<file path="config.mk">
export PLATFORM = ihp-sg13g2
export DESIGN_NAME = fetch_decode_unit
export DESIGN_NICKNAME = d
export VERILOG_FILES = /design/src/rtl/cpu_pkg.sv /design/src/rtl/imm_extender.sv /design/src/rtl/fetch_decode_unit.sv
export SDC_FILE = /design/constraint.sdc
export NUM_CORES = 1
export LEC_CHECK = 0
export ABC_AREA = 1
export ABC_CLOCK_PERIOD_IN_PS = 6500
export BUFFER_PORTS_ARGS = -buffer_cell sg13g2_buf_2
export CAP_MARGIN = 5
export CORE_MARGIN = 20
export CORE_UTILIZATION = 45
export CTS_CLUSTER_DIAMETER = 80
export DETAILED_ROUTE_END_ITERATION = 6
export GPL_ROUTABILITY_DRIVEN = 1
export PLACE_DENSITY = 0.76
export SETUP_SLACK_MARGIN = 0.5
export SYNTH_ARGS = -nofsm -noshare
export SYNTH_HDL_FRONTEND = slang
export SYNTH_SLANG_ARGS = --single-unit
</file>
<file path="constraint.sdc">
create_clock -name clk -period 6.5 [get_ports clk]
set_input_delay 0 -clock clk [delete_from_list [all_inputs] [get_ports clk]]
set_output_delay 0 -clock clk [all_outputs]
set_load 0.01 [all_outputs]
</file>
<file path="src/rtl/cpu_pkg.sv">
// cpu_pkg: shared opcodes, instruction field positions and widths for the fetch/decode stage.
package cpu_pkg;
   localparam int PC_W      = 32;
   localparam int REG_IDX_W = 4;
   localparam int OPC_W     = 6;
   localparam int OPC_LSB   = 26;
   localparam int RD_LSB    = 22;
   localparam int RS_LSB    = 18;
   localparam int RT_LSB    = 14;
   localparam int IMM_W     = 14;
   localparam int OFF_W     = 26;
   localparam logic [OPC_W-1:0] OP_OR   = 6'd0;
   localparam logic [OPC_W-1:0] OP_ADD  = 6'd1;
   localparam logic [OPC_W-1:0] OP_SUB  = 6'd2;
   localparam logic [OPC_W-1:0] OP_AND  = 6'd3;
   localparam logic [OPC_W-1:0] OP_ORI  = 6'd4;
   localparam logic [OPC_W-1:0] OP_ADDI = 6'd5;
   localparam logic [OPC_W-1:0] OP_LD   = 6'd6;
   localparam logic [OPC_W-1:0] OP_ST   = 6'd7;
   localparam logic [OPC_W-1:0] OP_LDW  = 6'd8;
   localparam logic [OPC_W-1:0] OP_SDW  = 6'd9;
   localparam logic [OPC_W-1:0] OP_JR   = 6'd10;
   localparam logic [OPC_W-1:0] OP_BZ   = 6'd11;
   localparam logic [OPC_W-1:0] OP_BGZ  = 6'd12;
   localparam logic [OPC_W-1:0] OP_BLZ  = 6'd13;
   localparam logic [OPC_W-1:0] OP_J    = 6'd14;
   localparam logic [OPC_W-1:0] OP_CLL  = 6'd15;
   typedef enum logic {RUN, HALT} state_e;
endpackage

</file>
<file path="src/rtl/imm_extender.sv">
// imm_extender: builds the 32-bit immediate from IR; ORI zero-extends, J/CLL use the 26-bit offset.
module imm_extender
   import cpu_pkg::*;
(
   input  logic [PC_W-1:0]  ir,
   input  logic [OPC_W-1:0] opcode,
   output logic [PC_W-1:0]  imm_ext
);
   always_comb begin
      imm_ext = (opcode == OP_ORI) ? {{(PC_W-IMM_W){1'b0}}, ir[IMM_W-1:0]} :
                (opcode == OP_J || opcode == OP_CLL) ? {{(PC_W-OFF_W){ir[OFF_W-1]}}, ir[OFF_W-1:0]} :
                {{(PC_W-IMM_W){ir[IMM_W-1]}}, ir[IMM_W-1:0]};
   end
endmodule

</file>
<file path="src/rtl/fetch_decode_unit.sv">
// fetch_decode_unit: owns PC and IR, decodes instruction fields and sequences/redirects the PC.
module fetch_decode_unit
   import cpu_pkg::*;
#(
   parameter logic [31:0] RESET_PC   = 32'd0,
   parameter int          IMEM_DEPTH = 256
) (
   input  logic                 clk,
   input  logic                 reset,
   input  logic                 pc_write,
   input  logic                 stall,
   input  logic                 branch,
   input  logic                 jump,
   input  logic                 jr,
   input  logic [PC_W-1:0]      rs_data,
   output logic [PC_W-1:0]      imem_addr,
   input  logic [PC_W-1:0]      imem_rdata,
   output logic [OPC_W-1:0]     opcode,
   output logic [REG_IDX_W-1:0] rd,
   output logic [REG_IDX_W-1:0] rs,
   output logic [REG_IDX_W-1:0] rt,
   output logic [PC_W-1:0]      imm_ext,
   output logic [PC_W-1:0]      return_addr,
   output logic [PC_W-1:0]      pc,
   output logic [PC_W-1:0]      instr_pc,
   output logic                 ldw_exception,
   output logic                 fetch_fault,
   output logic                 halted
);
   localparam logic [PC_W-1:0] DEPTH = PC_W'(IMEM_DEPTH);
   logic [PC_W-1:0] pc_q, pc_d, ir_q, ir_d, instr_pc_q, instr_pc_d;
   logic            ldw_q, ldw_d;
   state_e          state_q, state_d;
   logic [OPC_W-1:0] fetch_op;
   imm_extender u_imm (
      .ir      (ir_q),
      .opcode  (opcode),
      .imm_ext (imm_ext)
   );
   always_ff @(posedge clk or negedge reset) begin
      if (!reset) begin
         pc_q       <= RESET_PC;
         ir_q       <= '0;
         instr_pc_q <= RESET_PC;
         ldw_q      <= 1'b0;
         state_q    <= RUN;
      end else begin
         pc_q       <= pc_d;
         ir_q       <= ir_d;
         instr_pc_q <= instr_pc_d;
         ldw_q      <= ldw_d;
         state_q    <= state_d;
      end
   end
   // Branch and J/CLL share one adder: both targets are instr_pc + imm_ext.
   always_comb begin
      pc_d       = pc_q;
      ir_d       = ir_q;
      instr_pc_d = instr_pc_q;
      ldw_d      = ldw_q;
      state_d    = state_q;
      fetch_op   = imem_rdata[OPC_LSB +: OPC_W];
      if (state_q == RUN && !stall) begin
         if (jr)
            pc_d = rs_data;
         else if (jump || branch)
            pc_d = instr_pc_q + imm_ext;
         else if (pc_write && pc_q < DEPTH) begin
            ir_d       = imem_rdata;
            instr_pc_d = pc_q;
            pc_d       = pc_q + 1'b1;
            ldw_d      = (fetch_op == OP_LDW || fetch_op == OP_SDW) && imem_rdata[RD_LSB];
         end else if (pc_write)
            state_d = HALT;
      end
   end
   assign imem_addr     = pc_q;
   assign pc            = pc_q;
   assign instr_pc      = instr_pc_q;
   assign opcode        = ir_q[OPC_LSB +: OPC_W];
   assign rd            = ir_q[RD_LSB +: REG_IDX_W];
   assign rs            = ir_q[RS_LSB +: REG_IDX_W];
   assign rt            = ir_q[RT_LSB +: REG_IDX_W];
   assign return_addr   = instr_pc_q + 1'b1;
   assign ldw_exception = ldw_q;
   assign fetch_fault   = state_q == HALT;
   assign halted        = state_q == HALT;
endmodule

</file>
==> out/metrics.cfg, run 1 <==
[critical_path]
crit_path_top_delay_cell = dfrbpq_1
path_class = reg2out
worstPathRequired_ns = 6.50
cp_common_cell = nand2_2
crit_path_end_kind = output port
cp.arrival_ns = 3.37
crit_path_start_kind = flop
cpPeakStageDelay_ns = 0.26
reg2reg_from = instr_pc[0]
worstPathMaxFanout = 7
r2r_cells = 32
rrSetupSlack_ns = 3.37
r2r_end = imem_addr[29]

[cells_and_area]
diodes = 0
drive_gt1_share_pct = 27.2
stdcell_count = 1261
regArea_sq_um = 4800
final_util_pct = 61.9
multiInputGateArea_sq_um = 5860
num-fill-cells = 1417
syn_to_final_growth_pct = 32.9
design.final.nets = 1320

[synthesis]
synth_area_leaders = dfrbpq_1, nand2_1, a21oi_1
synth_cell_types = 29
netlist_top_cells_count = nand2_1, inv_1, dfrbpq_1
syn_area_per_cell_sq_um = 13.1
ys.flop_type = dfrbpq_1
synth_cells = 924
yosysTopAreaCell = dfrbpq_1
syn-num-nets = 995
ys_ff_latch = 98
ys.warnings.count = 1
ys_seq_area_share_pct = 39.7
synth_area_sq_um = 12100
yosysMostFrequentCell = nand2_1
synth_top_area_share_pct = 39.7

[min_path]
hold_depth = 4
hold_path.class = in2reg
holdPathEnd = imem_addr[25]
hold_start = jr

[power_and_ir_drop]
p_sw_uw = 372
pwr-share-comb_pct = 14.8
power_uw = 1720
p_leak_uw = 0.729
sw_frac_of_total_pct = 21.7
intPower_uw = 1340
power_frac_clock_pct = 33.1
ir_drop_mv = 5.54
share_seq_of_total_power_pct = 52.0
p_per_area_nw_per_um2 = 107

[timing]
tightest_slew_ns = 0.293
max_freq_ghz = 0.296
layout_min_cycle_time_ns = 3.37
finalClockSkew_ns = 0.00383
finalHoldViolCount = 0
drv_fanout = 1
maxSlewHeadroom_pct = 88.3
finalSetupTns_ns = 0
rsz0062_at_grt = false
setup_viol_count_final = 0
period_share_pct = 51.9
maxSlewViolCount = 0
finalWorstSetupSlack_ns = 3.13

[clocking]
cts_tree = built
cts_setup_buffers = 0
cts_resized = 0
htree_num_levels = 4
clock_latency_ns = 0.30
cts_buffers = 17
cts_hold_buf = 69
clk_path_buf_depth = 2
clock-sinks = 98
clk_pin_slew_ns = 0.03
cts-root-buf = buf_8

[placement]
dpl_worst_slack_ns = 3.39
gp_congestion = 0.607
dp_hpwl_mm = 25.2
placed_cells = 1161
io_buffers = 251

[route]
metal3_wirelength_mm = 14.4
drt_iter0_drc = 388
dr.pass1.iters = 4
wl_metal2_mm = 16.7
drt_wl_total_mm = 31.9
viasPerCell = 5.44
vias = 6863
dr_wl_metal4_um = 794
ant_nets = 0
routedWlPerCell_um = 25.3
drc = 0

[floorplan]
start_util_pct = 46.6
coreArea_sq_um = 26000
io_pins = 252
n_tap_cell = 0
dieArea_sq_um = 41600
die_y_um = 204
fp.dieW_um = 204
rows = 42

[global_route]
grt_max_degree = 17
overflow = 0
grt_usage_pct = 10.1
antenna_found_initial = 0
grt_pass1_wl_mm = 48.0
grt_pass1_vias = 6955

[outcome]
outcome = finished, violations left
violations = fanout limit

[run]
drv_cap = 0

==> sequential cells by signal (all words and copies together), names as in the netlist <==
| name | cells |
|---|---|
| fetch_fault | 1 |
| imem_addr | 32 |
| instr_pc | 32 |
| ir_q | 32 |
| ldw_exception | 1 |
==> critical path: cells and delay by family, from the launching register on <==
kind	cells	cell delay [ns]
flip-flops	1	0.26
XOR/XNOR	1	0.12
AND/OR/NAND/NOR	23	2.62
buffers and inverters	1	0.09
==> kinds of logic (layout without fill, tap and decap cells) <==
kind of cell    after synthesis  after routing  share of synthesized area (%)
compound gates              168            168                           13.0
simple gates                389            389                           27.6
xor+xnor                     41             41                           4.92
buf+inv                     209            546                           11.9
flops                        98             98                           39.7
mux                          19             19                           2.85
==> routing by layer <==
metal	up-vias	global-route usage, %	share of wire (%)
Metal4	2	0.0741	2.5
Metal1	3653	-	-
Metal3	159	16.3	45
Metal5	-	0	0.022
Metal2	3049	24.9	52
==> power by group through the flow <==
stage | Clock [uW] | Combinational [uW] | Sequential (uW)
after floorplan | 0 | 117 | 895
after global placement | 0 | 226 | 899
after detailed placement | 0 | 229 | 901
after CTS | 576 | 256 | 894
after global routing | 600 | 278 | 900
final | 569 | 255 | 894
==> how the worst max path moves through the flow <==
| stage | start | end | slack [ns] | cells past startpoint |
|---|---|---|---|---|
| after global placement | instr_pc[0] | imem_addr[29] | 3.51 | 32 |
| after detailed placement | instr_pc[0] | imem_addr[31] | 3.39 | 32 |
| after global routing | instr_pc[0] | return_addr[31] | 2.78 | 25 |
| after CTS | instr_pc[0] | return_addr[31] | 3.11 | 25 |
| final | instr_pc[0] | return_addr[31] | 3.13 | 25 |
| after floorplan | imem_addr[0] | imem_addr[31] | 3.78 | 42 |
==> metrics by stage <==
stage          hold WS, ns  cell area [sq um]
6_report            0.0491              16100
5_1_grt             0.0431              16100
4_1_cts             0.0170              16100
3_5_place_dp         0.167              14100
3_3_place_gp         0.165              14100
2_1_floorplan       0.0970              12100
==> final cells by class <==
| type | count | share of cell area (%) |
|---|---|---|
| Sequential cell | 98 | 29.8 |
| Inverter | 141 | 4.99 |
| Clock inverter | 14 | 0.474 |
| Clock buffer | 17 | 4.66 |
| Timing Repair Buffer | 374 | 23.6 |
| Multi-Input combinational cell | 617 | 36.4 |
==> placed cells by master, fill, tap and decap left out <==
master / n
a21oi_1: 83
a21oi_2: 1
a221oi_1: 2
a22oi_1: 19
and2_1: 4
and3_1: 1
buf_1: 54
buf_16: 16
buf_2: 251
buf_8: 1
dfrbpq_1: 98
dlygate4sd3_1: 69
inv_1: 136
inv_2: 19
mux2_1: 19
nand2_1: 149
nand2_2: 26
nand2b_1: 21
nand2b_2: 2
nand3_1: 47
nand3b_1: 14
nand4_1: 6
nor2_1: 72
nor2_2: 20
nor2b_1: 13
nor3_1: 3
nor3_2: 7
nor4_1: 4
o21ai_1: 63
xnor2_1: 38
xor2_1: 3
Power figures use the tool's default switching activity.
==> run 2: changes to the inputs <==
ABC_AREA = 0   (was 1)
ABC_CLOCK_PERIOD_IN_PS = 3500   (was 6500)
PLACE_DENSITY = 0.75   (was 0.76)
clock period = 3.5 ns   (was 6.5 ns; I/O delays follow)
==> run 2 against run 1 <==
The run still ends with fanout limit unresolved. Setup slack got worse by 2.4 ns. Die area rose by 5.1%. Largest cell class unchanged. Critical path type unchanged. Area after synthesis rose by 6.4%.
==> out/metrics.cfg, run 2 <==
[outcome]
outcome = finished, violations left
violations = fanout limit

[timing]
max_freq_ghz = 0.360
tightest_slew_ns = 0.305
layout_min_cycle_time_ns = 2.78
setup_viol_count_final = 0
finalHoldViolCount = 0
finalSetupTns_ns = 0
maxSlewViolCount = 0
period_share_pct = 79.4
finalWorstSetupSlack_ns = 0.721
maxSlewHeadroom_pct = 87.8
drv_fanout = 1
rsz0062_at_grt = false
holdWs_ns = 0.0326
finalClockSkew_ns = 0.00375

[placement]
gp_congestion = 0.599
io_buffers = 251
placed_cells = 1091
dp_hpwl_mm = 27.1
place_area_sq_um = 14600
dpl_worst_slack_ns = 1.04

[route]
dr.pass1.iters = 4
viasPerCell = 5.99
dr_wl_metal4_mm = 1.39
wl_metal2_mm = 18.0
routedWlPerCell_um = 29.0
metal3_wirelength_mm = 15.1
top_layer = Metal5
ant_nets = 0
drc = 0
drt_wl_total_mm = 34.5
drt_iter0_drc = 330
vias = 7124

[cells_and_area]
stdcell_count = 1189
regArea_sq_um = 4800
syn_to_final_growth_pct = 28.4
design.final.nets = 1248
mostFrequentLayoutCells = buf_2, dfrbpq_1, o21ai_1, nand2_1, buf_1
final_common_cell = buf_2
design_area_sq_um = 16500
diodes = 0
num-fill-cells = 1480
drive_gt1_share_pct = 23.2
multiInputGateArea_sq_um = 6790

[synthesis]
ys_seq_area_share_pct = 37.3
synth_area_leaders = dfrbpq_1, mux2_1, xnor2_1
syn-num-nets = 958
synth_area_sq_um = 12900
netlist_top_cells_count = dfrbpq_1, buf_1, o21ai_1
yosysMostFrequentCell = dfrbpq_1
ys.flop_type = dfrbpq_1
synth_top_area_share_pct = 37.3
synth_cells = 887
ys.warnings.count = 1
ys_ff_latch = 98
synth_cell_types = 34
yosysTopAreaCell = dfrbpq_1
syn_area_per_cell_sq_um = 14.5

[global_route]
grt_max_degree = 17
grt_usage_pct = 10.3
grt_pass1_vias = 7092
antenna_found_initial = 0
overflow = 0
grt_pass1_wl_mm = 51.6

[clocking]
clock_latency_ns = 0.30
clk_pin_slew_ns = 0.03
cts_buffers = 17
cts-root-buf = buf_8
cts_tree = built
htree_num_levels = 4
clock-sinks = 98
clk_path_buf_depth = 2
cts_resized = 0

[critical_path]
crit_family = simple AND/OR/NAND/NOR gates
crit_path_start_kind = flop
path_class = reg2out
crit_buf_inv = 1
worstPathRequired_ns = 3.50
cp.arrival_ns = 2.78
cpPeakStageDelay_ns = 0.27
timing.critical_path.cells = and4_2 > and3_1 > and4_1 > nand3_1 > nor3_2 > and2_2 > and4_1 > and2_2 > and3_2 > nand4_1 > xnor2_1 > buf_2
worstPathMaxFanout = 8
crit_path_end_kind = output port
crit_path_top_delay_cell = dfrbpq_1

[power_and_ir_drop]
p_leak_uw = 0.848
p_per_area_nw_per_um2 = 209
ir_drop_mv = 14.8

[floorplan]
die_y_um = 209
start_util_pct = 45.8
dieArea_sq_um = 43700
fp.dieW_um = 209
rows = 44
io_pins = 252
coreArea_sq_um = 28100
n_tap_cell = 0

[run]
drv_cap = 0

[min_path]
hold_path.class = in2reg

-- run 2: timing repair --
item | CTS | global route
hold buffers | 67 | 0
setup buffers | 0 | 0
endpoints found under the hold margin | 68 | 0
-- run 2: layout make-up --
type / count / area share [%]
multi-input cells: 632 / 41.1
flip-flops and latches: 98 / 29.0
repair buffers: 393 / 23.7
clock buffers: 17 / 4.53
inverters: 35 / 1.15
clock inverters: 14 / 0.461
-- run 2: report_power, final --
| part | switching (uW) | total [uW] | internal, uW |
|---|---|---|---|
| registers | 159 | 1830 | 1670 |
| clock network | 356 | 1050 | 696 |
| logic | 280 | 564 | 284 |
| total | 795 | 3450 | 2650 |
-- run 2: worst paths after layout --
kind | start | to | slack (ns) | cells past startpoint
max | instr_pc[3] | return_addr[31] | 0.72 | 12
min | jr | imem_addr[0] | 0.03 | 3
max reg2reg | ir_q[28] | imem_addr[30] | 0.98 | 13
min reg2reg | ldw_exception | ldw_exception | 0.32 | 1
max in group asynchronous | reset | imem_addr[28] | 2.29 | 6
min in group asynchronous | reset | ir_q[25] | 0.26 | 2
-- run 2: layer usage --
layer   vias to the layer above  track usage (%)
Metal5                        -                0
Metal4                        2            0.292
Metal3                      216             15.8
Metal2                     3256             26.1
Metal1                     3650                -
-- run 2: worst min-delay path: cells and delay by family --
kind | cells | cell delay [ns]
AOI/OAI and AO/OA | 1 | 0.10
buffers and inverters | 2 | 0.19
-- run 2: cells by family after synthesis --
logic type	share of synthesized area [%]
and+or+nand+nor	22.0
AOI/OAI and AO/OA	13.3
buffers and inverters	9.91
DFF	37.3
muxes	7.33
xor gates and xnor gates	10.2
-- run 2: through the flow --
step / total power (uW) / utilization, %
5_1_grt: 3570 / 58.8
4_1_cts: 3460 / 58.8
2_1_floorplan: 2050 / -
3_5_place_dp: 2360 / 52.0
3_3_place_gp: 2350 / 52.0
6_report: 3450 / 58.8
